**src/rtl/mac_acc_pipe.sv**
```systemverilog
// -----------------------------------------------------------------------------
// mac_acc_pipe
// Pipelined signed multiply-accumulate engine for CNN dot products.
// A packet of a*b beats, delimited by in_first / in_last, is summed onto a
// per-packet bias and one result is emitted per packet together with its
// term count and an overflow flag.
//
// Pipeline:
//   S1 : registers the full-width product and the beat side-band
//        (valid, first, last, bias).
//   S2 : adds the product to the running sum (or to the bias on a packet
//        start), saturates or wraps, and publishes the result on in_last.
//
// Ports:
//   clk        rising-edge clock
//   sclr       asynchronous, active-high reset
//   ce         clock enable; 0 freezes every register
//   in_valid   beat valid
//   in_first   first beat of packet (loads bias)
//   in_last    last beat of packet (emits result)
//   a, b       signed DATA_W operands
//   bias       signed ACC_W bias, used only with in_first
//   acc_out    signed ACC_W packet result
//   term_cnt   number of beats in the emitted packet (wraps modulo 2**CNT_W)
//   ovf        overflow in any beat of the emitted packet
//   out_valid  one ce-cycle result strobe
//   err        sticky protocol error, cleared only by sclr
//   busy       packet open or S1 holding a valid beat
// -----------------------------------------------------------------------------
module mac_acc_pipe #(
    parameter int DATA_W = 8,
    parameter int ACC_W  = 24,
    parameter int CNT_W  = 10,
    parameter int SAT    = 1
) (
    input  logic                     clk,
    input  logic                     sclr,
    input  logic                     ce,
    input  logic                     in_valid,
    input  logic                     in_first,
    input  logic                     in_last,
    input  logic signed [DATA_W-1:0] a,
    input  logic signed [DATA_W-1:0] b,
    input  logic signed [ACC_W-1:0]  bias,
    output logic signed [ACC_W-1:0]  acc_out,
    output logic        [CNT_W-1:0]  term_cnt,
    output logic                     ovf,
    output logic                     out_valid,
    output logic                     err,
    output logic                     busy
);

    localparam int PROD_W = 2 * DATA_W;
    localparam int SUM_W  = ACC_W + 1;

    localparam logic signed [ACC_W-1:0] ACC_MAX = {1'b0, {(ACC_W-1){1'b1}}};
    localparam logic signed [ACC_W-1:0] ACC_MIN = {1'b1, {(ACC_W-1){1'b0}}};

    typedef enum logic [0:0] {
        ST_IDLE = 1'b0,
        ST_ACC  = 1'b1
    } state_t;

    // Reduce an ACC_W+1 bit sum to ACC_W bits: clamp or wrap on overflow.
    function automatic logic signed [ACC_W-1:0] fit_acc(input logic [SUM_W-1:0] s);
        if (s[ACC_W] != s[ACC_W-1]) begin
            if (SAT != 0) begin
                return s[ACC_W] ? ACC_MIN : ACC_MAX;
            end else begin
                return s[ACC_W-1:0];
            end
        end else begin
            return s[ACC_W-1:0];
        end
    endfunction

    // Stage 1 registers
    logic                     s1_v_r;
    logic                     s1_first_r;
    logic                     s1_last_r;
    logic signed [PROD_W-1:0] s1_prod_r;
    logic signed [ACC_W-1:0]  s1_bias_r;

    // Stage 2 state
    state_t                   state_r;
    logic signed [ACC_W-1:0]  acc_r;
    logic        [CNT_W-1:0]  cnt_r;
    logic                     pkt_ovf_r;

    // Stage 2 combinational results
    state_t                   state_nxt_s;
    logic                     start_s;
    logic                     err_set_s;
    logic signed [ACC_W-1:0]  bias_sel_s;
    logic signed [ACC_W-1:0]  base_s;
    logic        [SUM_W-1:0]  sum_s;
    logic                     ovf_cond_s;
    logic signed [ACC_W-1:0]  acc_nxt_s;
    logic                     pkt_ovf_nxt_s;
    logic        [CNT_W-1:0]  cnt_nxt_s;

    // Stage 1: product and beat side-band capture.
    always_ff @(posedge clk or posedge sclr) begin
        if (sclr) begin
            s1_v_r     <= 1'b0;
            s1_first_r <= 1'b0;
            s1_last_r  <= 1'b0;
            s1_prod_r  <= '0;
            s1_bias_r  <= '0;
        end else if (ce) begin
            s1_v_r     <= in_valid;
            s1_first_r <= in_first;
            s1_last_r  <= in_last;
            s1_prod_r  <= PROD_W'(a) * PROD_W'(b);
            s1_bias_r  <= bias;
        end
    end

    // Stage 2: packet FSM decode, protocol checks and the saturating add.
    always_comb begin
        state_nxt_s = state_r;
        start_s     = 1'b0;
        err_set_s   = 1'b0;
        if (s1_v_r) begin
            case (state_r)
                ST_IDLE: begin
                    // A headless beat is treated as a packet start with bias 0.
                    start_s   = 1'b1;
                    err_set_s = ~s1_first_r;
                end
                ST_ACC: begin
                    // A first inside an open packet drops the old sum.
                    start_s   = s1_first_r;
                    err_set_s = s1_first_r;
                end
                default: begin
                    start_s   = 1'b1;
                    err_set_s = 1'b1;
                end
            endcase
            state_nxt_s = s1_last_r ? ST_IDLE : ST_ACC;
        end else begin
            state_nxt_s = state_r;
        end

        bias_sel_s    = s1_first_r ? s1_bias_r : '0;
        base_s        = start_s ? bias_sel_s : acc_r;
        // One guard bit makes the overflow test a simple top-two-bit compare.
        sum_s         = {base_s[ACC_W-1], base_s}
                      + {{(SUM_W-PROD_W){s1_prod_r[PROD_W-1]}}, s1_prod_r};
        ovf_cond_s    = sum_s[ACC_W] ^ sum_s[ACC_W-1];
        acc_nxt_s     = fit_acc(sum_s);
        pkt_ovf_nxt_s = (start_s ? 1'b0 : pkt_ovf_r) | ovf_cond_s;
        cnt_nxt_s     = start_s ? CNT_W'(1) : (cnt_r + CNT_W'(1));
    end

    // Stage 2: accumulator, FSM state and registered outputs.
    always_ff @(posedge clk or posedge sclr) begin
        if (sclr) begin
            state_r   <= ST_IDLE;
            acc_r     <= '0;
            cnt_r     <= '0;
            pkt_ovf_r <= 1'b0;
            acc_out   <= '0;
            term_cnt  <= '0;
            ovf       <= 1'b0;
            out_valid <= 1'b0;
            err       <= 1'b0;
            busy      <= 1'b0;
        end else if (ce) begin
            state_r <= state_nxt_s;
            // Registered form of "packet open or stage 1 valid" after this edge.
            busy    <= (state_nxt_s == ST_ACC) | in_valid;
            if (s1_v_r) begin
                acc_r     <= acc_nxt_s;
                cnt_r     <= cnt_nxt_s;
                pkt_ovf_r <= pkt_ovf_nxt_s;
                err       <= err | err_set_s;
                if (s1_last_r) begin
                    acc_out   <= acc_nxt_s;
                    term_cnt  <= cnt_nxt_s;
                    ovf       <= pkt_ovf_nxt_s;
                    out_valid <= 1'b1;
                end else begin
                    out_valid <= 1'b0;
                end
            end else begin
                out_valid <= 1'b0;
            end
        end
    end

endmodule

```
**config.mk**
```make
export PLATFORM = asap7
export DESIGN_NAME = mac_acc_pipe
export DESIGN_NICKNAME = d
export VERILOG_FILES = /design/src/rtl/mac_acc_pipe.sv
export SDC_FILE = /design/constraint.sdc
export NUM_CORES = 1
export LEC_CHECK = 0
export ABC_AREA = 1
export ABC_CLOCK_PERIOD_IN_PS = 614
export BUFFER_PORTS_ARGS = -buffer_cell BUFx3_ASAP7_75t_R
export CORE_AREA = 3 3 23.9 18.9
export CORNER = BC
export CTS_CLUSTER_SIZE = 14
export DETAILED_ROUTE_END_ITERATION = 12
export DIE_AREA = 0 0 26.9 21.9
export GPL_ROUTABILITY_DRIVEN = 0
export PLACE_DENSITY = 0.76
export SLEW_MARGIN = 40
export SYNTH_ARGS = -nofsm -noshare
export SYNTH_HDL_FRONTEND = slang
export SYNTH_SLANG_ARGS = --single-unit
```
**constraint.sdc**
```tcl
# times in ps, capacitances in fF
create_clock -name clk -period 614 [get_ports clk]
set_input_delay 92.1 -clock clk [delete_from_list [all_inputs] [get_ports clk]]
set_output_delay 92.1 -clock clk [all_outputs]
set_load 1 [all_outputs]
```
Word-level counts from Yosys, hierarchy flattened. Index checks and enable logic that the tools add are counted.

$mul: 1. Eq/ne operators: 1. Reduce and logical (&&, ||, !) cells: 2. Add/subtract/negate cells: 2. Bitwise operators: 6. Mux-type cells: 14.

Operators with widths (number): 2-to-1 mux 24 bit (4); adder 24 x 16 -> 25 bit (1); multiplier 8 x 8 -> 16 bit (1); adder 10 x 1 -> 10 bit (second input constant) (1); 2-to-1 mux 10 bit (1); 2-to-1 mux 1 bit (7); case mux 1 bit (2 select lines) (2); bitwise OR 1 bit (3); AND reduction 3 bit (1); inverter 1 bit (2); AND reduction 2 bit (1); != test 1 bit (1); bitwise XOR 1 bit (1).

Register bits: 117. Bits of input ports: 46. Logic and storage cells: 41. Output and inout bits: 38.

Depth between registers and ports, before layout. Gate-level depths: netlist (run 1).

Depth in word-level cells: 7. Depth in mapped cells: 21. Mapped depth without buffers: 21.

Least setup slack after synthesis (run 1). No wires, ideal clock.

Kind: input -> register. From: input port a[2]. To: register s1_prod_r[14]. Stages: 19. Data arrival time: 471.8 ps. Path slack: 127.2 ps. Cell sequence: BUFx2 AND2x2 XOR2x2 AO32x1 FAx1 INVx1 FAx1 INVx1 FAx1 XOR2x2 AND3x1 AO221x1 AND3x1 OAI21x1 AOI21x1 OAI21x1 AOI21x1 OAI21x1 NAND2x1.

Longest elaborated chain between the ends: 1.

Ends and longest elaborated chain: start: declaration (line 42) `input logic signed [DATA_W-1:0] a,`; multiplier 8 x 8 -> 16 bit (line 114) `s1_prod_r <= PROD_W'(a) * PROD_W'(b);`; end signal: assignment (line 114); end: declaration (line 81) `logic signed [PROD_W-1:0] s1_prod_r;`.

Every way passes these cells. A chain may end at the register's enable or synchronous reset.

Worst setup path in the final report (run 1).
From: register s1_first_r. To: register acc_out[4].

Longest elaborated chain between the ends: 6. Elaborated cells on any way between the ends: 8. Classes of those cells: add/sub (1); eq/ne (1); mux (6).

Ends and longest elaborated chain: start: declaration (line 79) `logic s1_first_r;`; start signal: assignment (line 112) `s1_first_r <= in_first;`; case mux 1 bit (2 select lines) (line 125) `case (state_r)`; 2-to-1 mux 1 bit (line 124) `if (s1_v_r) begin`; 2-to-1 mux 24 bit * (line 147) `base_s = start_s ? bias_sel_s : acc_r;`; adder 24 x 16 -> 25 bit * (line 150) `+ {{(SUM_W-PROD_W){s1_prod_r[PROD_W-1]}}, s1_prod_r};`; 2-to-1 mux 24 bit or != test 1 bit (tied branches) (line 68, 66); 2-to-1 mux 24 bit * (line 66) `if (s[ACC_W] != s[ACC_W-1]) begin`; end signal: assignment (line 180) `acc_out <= acc_nxt_s;`; end: declaration (line 45) `output logic signed [ACC_W-1:0] acc_out,`.

Every way passes the cells marked *; elsewhere a longest branch is shown, timed or not.

==> results of run 1 <==
registers in the layout, summed over array words and instances, names as in the netlist:
register / count
s1_last_r: 1
s1_prod_r: 16
out_valid: 1
acc_out: 24
ovf: 1
acc_r: 24
s1_v_r: 1
term_cnt: 10
s1_bias_r: 24
pkt_ovf_r: 1
s1_first_r: 1
busy: 1
cnt_r: 10
state_r: 1
err: 1
synthesized netlist by cell type, types with 2 or more instances:
cell,n,area [µm²]
AND2x2,82,7.17
AND3x1,18,1.57
AO21x1,101,8.84
AO21x2,2,0.204
AO221x1,2,0.292
AOI21x1,67,7.81
BUFx2,40,2.92
BUFx3,2,0.175
BUFx4f,2,0.233
BUFx6f,3,0.437
DFFASRHQNx1,117,44.4
FAx1,44,8.98
INVx1,201,8.79
INVx2,2,0.117
MAJx2,4,0.525
NAND2x1,91,7.96
NAND2x2,3,0.437
NAND3x1,6,0.962
NOR2x1,163,14.3
NOR3x1,2,0.321
OA21x2,47,4.80
OAI21x1,51,5.95
OAI22x1,13,1.90
OR2x2,3,0.262
XNOR2x1,2,0.350
XNOR2x2,9,1.44
XOR2x1,3,0.525
XOR2x2,74,11.9
per-stage QoR:
stage	cell area, µm²	cells	util
6_report	164	1476	0.502
2_1_floorplan	150	1281	-
3_3_place_gp	157	1438	0.482
3_5_place_dp	157	1438	0.482
5_1_grt	164	1476	0.502
4_1_cts	162	1470	0.497
how the worst min path moves through the flow:
stage,startpoint,to,cells after the start
3_3_place_gp,s1_prod_r[8]$_DFFE_PP0P_,s1_prod_r[8]$_DFFE_PP0P_,1
6_report,sclr,out_valid$_DFFE_PP0P_,2
2_1_floorplan,s1_prod_r[1]$_DFFE_PP0P_,s1_prod_r[1]$_DFFE_PP0P_,1
3_5_place_dp,s1_prod_r[1]$_DFFE_PP0P_,s1_prod_r[1]$_DFFE_PP0P_,1
5_1_grt,sclr,out_valid$_DFFE_PP0P_,2
4_1_cts,bias[19],s1_bias_r[19]$_DFFE_PP0P_,2
final cells by class:
cell class                      count  area (µm²)  area share
Clock buffer                       21        4.08      0.0249
Tie cell                          117        5.12      0.0312
Inverter                          205        9.14      0.0558
Tap cell                          116        3.38      0.0206
Sequential cell                   117        44.4       0.270
Clock inverter                     11        1.06     0.00649
Multi-Input combinational cell    795        87.6       0.534
Timing Repair Buffer               94        9.27      0.0566
power groups by stage:
stage	clock, mW	combinational (mW)	sequential (mW)
3_5_place_dp	0	1.72	0.461
4_1_cts	0.339	1.72	0.457
6_report	0.335	1.71	0.457
2_1_floorplan	0	1.54	0.452
5_1_grt	0.350	1.80	0.461
3_3_place_gp	0	1.70	0.461
per-layer routing:
metal / track usage / wire (µm) / vias to the layer above
M1: - / - / 3749
M5: 0.0228 / 149 / 0
M4: 0.0142 / 217 / 94
M3: 0.101 / 1240 / 443
M6: 0 / 0 / 0
M2: 0.136 / 1120 / 5273
M7: 0 / 0 / -
cells by family after synthesis:
kind of cell	count (synthesis)	synth area share
compound gates	289	0.212
fa+ha+maj	48	0.0656
other cells	1	0.000302
simple gates	370	0.229
flops	117	0.306
xor+xnor	88	0.0980
buf+inv	252	0.0888
cells in the final DEF (no fill, tap or decap), drive strengths merged, types with 6 or more instances in the layout:
cell,synthesis,layout
INV,205,216
NOR2,164,164
DFFASRHQN,117,117
TIEHI,1,117
BUF,47,115
AO21,103,103
NAND2,94,94
AND2,82,82
XOR2,77,77
AOI21,67,67
OAI21,51,51
OA21,47,47
FA,44,44
AND3,18,18
OAI22,13,13
XNOR2,11,11
NAND3,6,6
==> results.txt, run 1 <==
----------------------------------------------------
[CTS]
  Clock buffer depth ... 2
  Post-CTS Hold Buffers ... 0
  Cts bufs inserted ... 17
  Clock latency of the later-clocked register in the worst-skew pair ... 62 ps
  Buffer type at the clock tree root ... BUFx4
  H-tree level count ... 4
  Clock net sink count ... 117
  Buffers inserted during post-CTS setup optimization ... 0
  Post-cts gate resize count ... 0
  Clock tree from TritonCTS ... built
  Clock Pin Slew Worst Setup and Hold Paths ... 13 ps

[Flow run]
  Number of max-cap violations ... 0

[Floorplan]
  Cell Rows ... 58
  Number of top-level design ports ... 84
  Core Box Area ... 326 µm²
  Initial cell density of the core ... 0.444
  Die ar. ... 589 µm²
  Horiz. Die Dim ... 26.9 µm
  Die span in y ... 21.9 µm

[Yosys]
  Synthesized instance count ... 1165
  Syn Area/Cell ... 0.124 µm²
  Share of the yosys chip area belonging to registers ... 0.306
  Number of warnings issued by yosys ... 1
  Register bit count reported by yosys ... 117
  Main synth FF type ... DFFASRHQNx1
  FFs w/ async S/R, synth ... 1.00
  Post-synthesis cell type count ... 39
  Post-synth design cell area ... 145 µm²

[STA]
  Worst-margin pin slew ... 139 ps
  Final count of hold timing violations ... 0
  Period utilization ... 0.843
  Highest clock rate ... 1.93 GHz
  WHS ... 28.2 ps
  Final critical-path setup slack ... 96.1 ps
  Sum of negative setup slack ... 0 ps
  Headroom to the max-slew limit ... 0.565
  Minimum clock period ... 518 ps
  RSZ-0062 raised after global routing ... false
  Worst Skew ... 4.34 ps
  # setup viols final ... 0
  Max-slew violations ... 0

[Setup path]
  Termination of the worst setup path ... acc_out[4]$_DFFE_PP0P_
  Worst reg2reg endpoint ... acc_out[4]$_DFFE_PP0P_
  CP Depth ... 17
  Worst path cell trace ... NOR2x2, INVx2, OAI22x1, NAND2x1, OAI21x1, AO21x1, AO21x1, AO21x1, AOI21x1, OAI21x1, FAx1, NOR2x1, INVx1, NAND2x1, OA21x2, NOR2x1, AO21x1
  Most used cell, CP ... AO21x1
  Worst reg2reg setup slack ... 96 ps
  Reg2reg start ... s1_first_r$_DFFE_PP0P_
  Worst setup path startpoint ... s1_first_r$_DFFE_PP0P_
  Top fanout value on the critical path ... 21
  Nature of the critical path startpoint ... register
  Required time at the worst-slack endpoint ... 668 ps
  Endpoint arrival time on the critical path ... 572 ps
  Endpoint type of the worst setup path ... register
  Critical-path top delay cell ... DFFASRHQNx1
  Count of buffering cells on the critical path with inverters included ... 2
  Delay of the slowest cell on the worst path ... 60 ps
  Depth of the most critical reg-to-reg path ... 17
  Classification of the worst setup path ... reg2reg
  CP top delay family ... compound AO/OA/AOI/OAI gates

[Global route]
  Maximum number of pins on one net before global-route repair ... 80
  Vias in the first global route ... 8795
  Total overflow reported by the global router ... 0
  Global router's overall resource usage ... 0.0559
  Global-route wire length before repair ... 4400 µm

[Outcome]
  Run status ... finished clean

[Min path]
  Worst hold path type ... in2async

[Place]
  Detail Placement HPWL ... 2250 µm
  Post-place setup slack ... 78.7 ps
  IO Port Bufs ... 83

[Route]
  Vias after detailed routing ... 9559
  WL/cell ... 1.84 µm
  Drt drc ... 0
  Routed Wire Length ... 2720 µm
  Pre-antenna DRT Iters ... 4
  Violation count after the first detailed-route iteration ... 182
  Detailed-route vias per instance ... 6.48
  ANT nets after route ... 0

[Power and ir drop]
  Net Switching ... 1.11 mW
  Internal power of the cells ... 1.39 mW
  Worst vdd ir ... 0.00452 V
  Sequential group share of total power ... 0.182
  Static Leakage ... 93.0 nW
  Power consumption ... 2.51 mW
  Gate power share ... 0.684
  Cell area power density ... 15300 nW/µm²
  Clock share of power ... 0.134
  Proportion of total power due to net switching ... 0.445

[Layout]
  Nets@finish ... 1437
  Fill cells ... 1630
  Area growth from synthesis to layout ... 13.2%
  Ratio of cells with drive above 1 in the final layout ... 0.264
  Ant diodes ... 0

----------------------------------------------------
(Power assumes the default switching activity.)
==> inputs of run 2 (changes only) <==
ABC_CLOCK_PERIOD_IN_PS = 480   (was 614)
clock period = 480 ps   (was 614 ps; I/O delays follow)
==> run 2 against run 1 <==
Net effect: largest cell class unchanged; global-route usage up 0.11 points; sequential share of layout area shrank 0.30 points; die area unchanged.
==> results.txt, run 2 (synthesized netlist as in run 1, its figures left out) <==
----------------------------------------------------
[Power and ir drop]
  Static Leakage ... 92.9 nW (about the same)
  Power consumption ... 3.21 mW (+28%)
  Worst vdd ir ... 0.00640 V (+42%)
  Cell area power density ... 19400 nW/µm² (+27%)

[Setup path]
  Classification of the worst setup path ... reg2reg
  Termination of the worst setup path ... acc_out[3]$_DFFE_PP0P_
  Reg2reg start ... s1_first_r$_DFFE_PP0P_
  Endpoint type of the worst setup path ... register
  Top fanout value on the critical path ... 15 (-29%)
  Endpoint arrival time on the critical path ... 501 ps (-71 ps)
  Depth of the most critical reg-to-reg path ... 17 (unchanged)
  Worst reg2reg endpoint ... acc_out[3]$_DFFE_PP0P_
  Worst path cell trace ... NOR2x2, INVx3, OAI22x1, NAND2x1, OAI21x1, AO21x1, AO21x1, AO21x1, AOI21x1, OAI21x1, FAx1, NOR2x1, INVx1, BUFx3, OA21x2, NOR2x1, AO21x1
  Most used cell, CP ... AO21x1
  Nature of the critical path startpoint ... register
  Worst reg2reg setup slack ... 25 ps (-71 ps)
  Delay of the slowest cell on the worst path ... 60 ps (about the same)
  Critical-path top delay cell ... DFFASRHQNx1
  Required time at the worst-slack endpoint ... 526 ps (-142 ps)
  Worst setup path startpoint ... s1_first_r$_DFFE_PP0P_

[STA]
  Final critical-path setup slack ... 24.8 ps (-71.4 ps)
  WHS ... 18.7 ps (-9.57 ps)
  Period utilization ... 0.948 (+0.105)
  RSZ-0062 raised after global routing ... false
  Worst Skew ... 5.10 ps (+0.761 ps)
  Worst-margin pin slew ... 146 ps (+6.74 ps)
  Highest clock rate ... 2.20 GHz (+14%)
  Sum of negative setup slack ... 0 ps (unchanged)
  Final count of hold timing violations ... 0 (unchanged)
  Minimum clock period ... 455 ps (-62.6 ps)
  Max-slew violations ... 0 (unchanged)
  Headroom to the max-slew limit ... 0.544 (-0.0211)
  # setup viols final ... 0 (unchanged)

[Floorplan]
  Initial cell density of the core ... 0.444 (unchanged)
  Die ar. ... 589 µm² (unchanged)
  Die span in y ... 21.9 µm (unchanged)
  Core Box Area ... 326 µm² (unchanged)
  Cell Rows ... 58 (unchanged)
  Number of top-level design ports ... 84 (unchanged)
  Horiz. Die Dim ... 26.9 µm (unchanged)

[Global route]
  Maximum number of pins on one net before global-route repair ... 62 (-23%)
  Total overflow reported by the global router ... 0 (unchanged)
  M2 track demand over resource in global routing ... 0.137 (+0.00128)
  M4 capacity usage during global routing ... 0.0134 (-0.000774)
  Global router's overall resource usage ... 0.0570 (+0.00106)
  Global-route wire length before repair ... 4470 µm (+1.4%)
  Global-route M3 utilization ... 0.107 (+0.00538)
  Most crowded layer after global routing ... M2
  Vias in the first global route ... 9068 (+3.1%)

[Layout]
  Area growth from synthesis to layout ... 14.5%
  Ant diodes ... 0 (unchanged)
  Highest-count cells in the layout ignoring fill and taps ... 199 x INVx1, 163 x NOR2x1, 117 x DFFASRHQNx1, 117 x TIEHIx1, 105 x BUFx3
  Largest registers ranked by flip-flop count ... acc_out: 24 flops, acc_r: 24 flops, s1_bias_r: 24 flops
  Sequential Area ... 44.4 µm² (unchanged)
  Final instance area ... 166 µm² (+1.1%)
  Finished Core Util ... 0.508 (+0.00554)
  Non-filler cells, final ... 1491 (+1.0%)
  Footprint of the multi-input gates ... 87.6 µm² (unchanged)
  Nets@finish ... 1452 (+1.0%)
  Fill cells ... 1654 (+1.5%)
  Ratio of cells with drive above 1 in the final layout ... 0.272 (+0.00803)
  Commonest non-fill, non-tap cell in the layout ... INVx1

[Place]
  DP Cell Count ... 1457 (+1.3%)
  Instance area at placement ... 159 µm² (+1.1%)
  IO Port Bufs ... 83 (unchanged)
  Post-place setup slack ... -8.12 ps (-86.8 ps)
  Detail Placement HPWL ... 2310 µm (+2.4%)

[CTS]
  Clock latency of the later-clocked register in the worst-skew pair ... 63 ps (about the same)
  Buffer type at the clock tree root ... BUFx4
  Cts bufs inserted ... 17 (unchanged)
  Clock net sink count ... 117 (unchanged)
  Clock buffer depth ... 2 (unchanged)
  Clock tree from TritonCTS ... built
  Buffers inserted during post-CTS setup optimization ... 0 (unchanged)
  Clock Pin Slew Worst Setup and Hold Paths ... 13 ps (about the same)
  H-tree level count ... 4 (unchanged)

[Route]
  WL/cell ... 1.85 µm (+0.12%)
  Pre-antenna DRT Iters ... 4 (unchanged)
  Vias after detailed routing ... 9639 (+0.84%)
  Violation count after the first detailed-route iteration ... 145 (-20%)
  Detailed-route vias per instance ... 6.46 (-0.18%)
  Routed Wire Length ... 2750 µm (+1.1%)
  ANT nets after route ... 0 (unchanged)
  Drt drc ... 0 (unchanged)

[Min path]
  Worst hold path type ... in2reg

[Flow run]
  Number of max-cap violations ... 0 (unchanged)

[Outcome]
  Run status ... finished clean

----------------------------------------------------
==> run 2: cell count changes in the layout (fill, tap and decap cells not counted), sizes merged <==
cell / delta
BUF: +11
INV: -3
CKINVDC: +7
==> run 2: worst min path at each step <==
stage                     depth (start not counted)                startpoint                         to  slack (ps)
final                                             2                  bias[21]  s1_bias_r[21]$_DFFE_PP0P_          19
after global routing                              2                  bias[21]  s1_bias_r[21]$_DFFE_PP0P_          15
after CTS                                         2                  bias[22]  s1_bias_r[22]$_DFFE_PP0P_          16
after detailed placement                          1  s1_prod_r[1]$_DFFE_PP0P_   s1_prod_r[1]$_DFFE_PP0P_          45
after global placement                            1  s1_prod_r[8]$_DFFE_PP0P_   s1_prod_r[8]$_DFFE_PP0P_          44
after floorplan                                   1  s1_prod_r[1]$_DFFE_PP0P_   s1_prod_r[1]$_DFFE_PP0P_          41
==> run 2: power breakdown <==
part	internal [mW]	leakage, nW	switching (mW)	total, mW
registers	0.498	13.5	0.0856	0.584
clock network	0.223	4.50	0.198	0.421
logic	1.05	74.9	1.16	2.21
total	1.77	92.9	1.45	3.21
==> run 2: layer usage <==
metal  wire [µm]  vias to the layer above
M2          1130                     5345
M7             0                        -
M1             -                     3783
M6             0                        0
M4           203                       91
M3          1280                      420
M5           131                        0
==> run 2: cell type report <==
type	count	share of cell area
clock inverters	15	0.0186
inverters	205	0.0552
clock buffers	17	0.0203
repair buffers	109	0.0589
flip-flops and latches	117	0.268
well taps	116	0.0204
tie cells	117	0.0309
multi-input cells	795	0.528
==> run 2: critical path, delay by kind of cell (launching register included) <==
| family | cells | cell delay (ps) |
|---|---|---|
| AO/OA/AOI/OAI | 9 | 153 |
| AND/OR/NAND/NOR | 4 | 83 |
| buffers and inverters | 3 | 79 |
| flip-flops | 1 | 60 |
| adder cells (fa/ha/maj) | 1 | 52 |
==> run 2: timing repair <==
item / 4_1_cts / 5_1_grt
endpoints found under the setup margin: 0 / 6
resized for setup: 0 / 1
hold buffers: 0 / 0
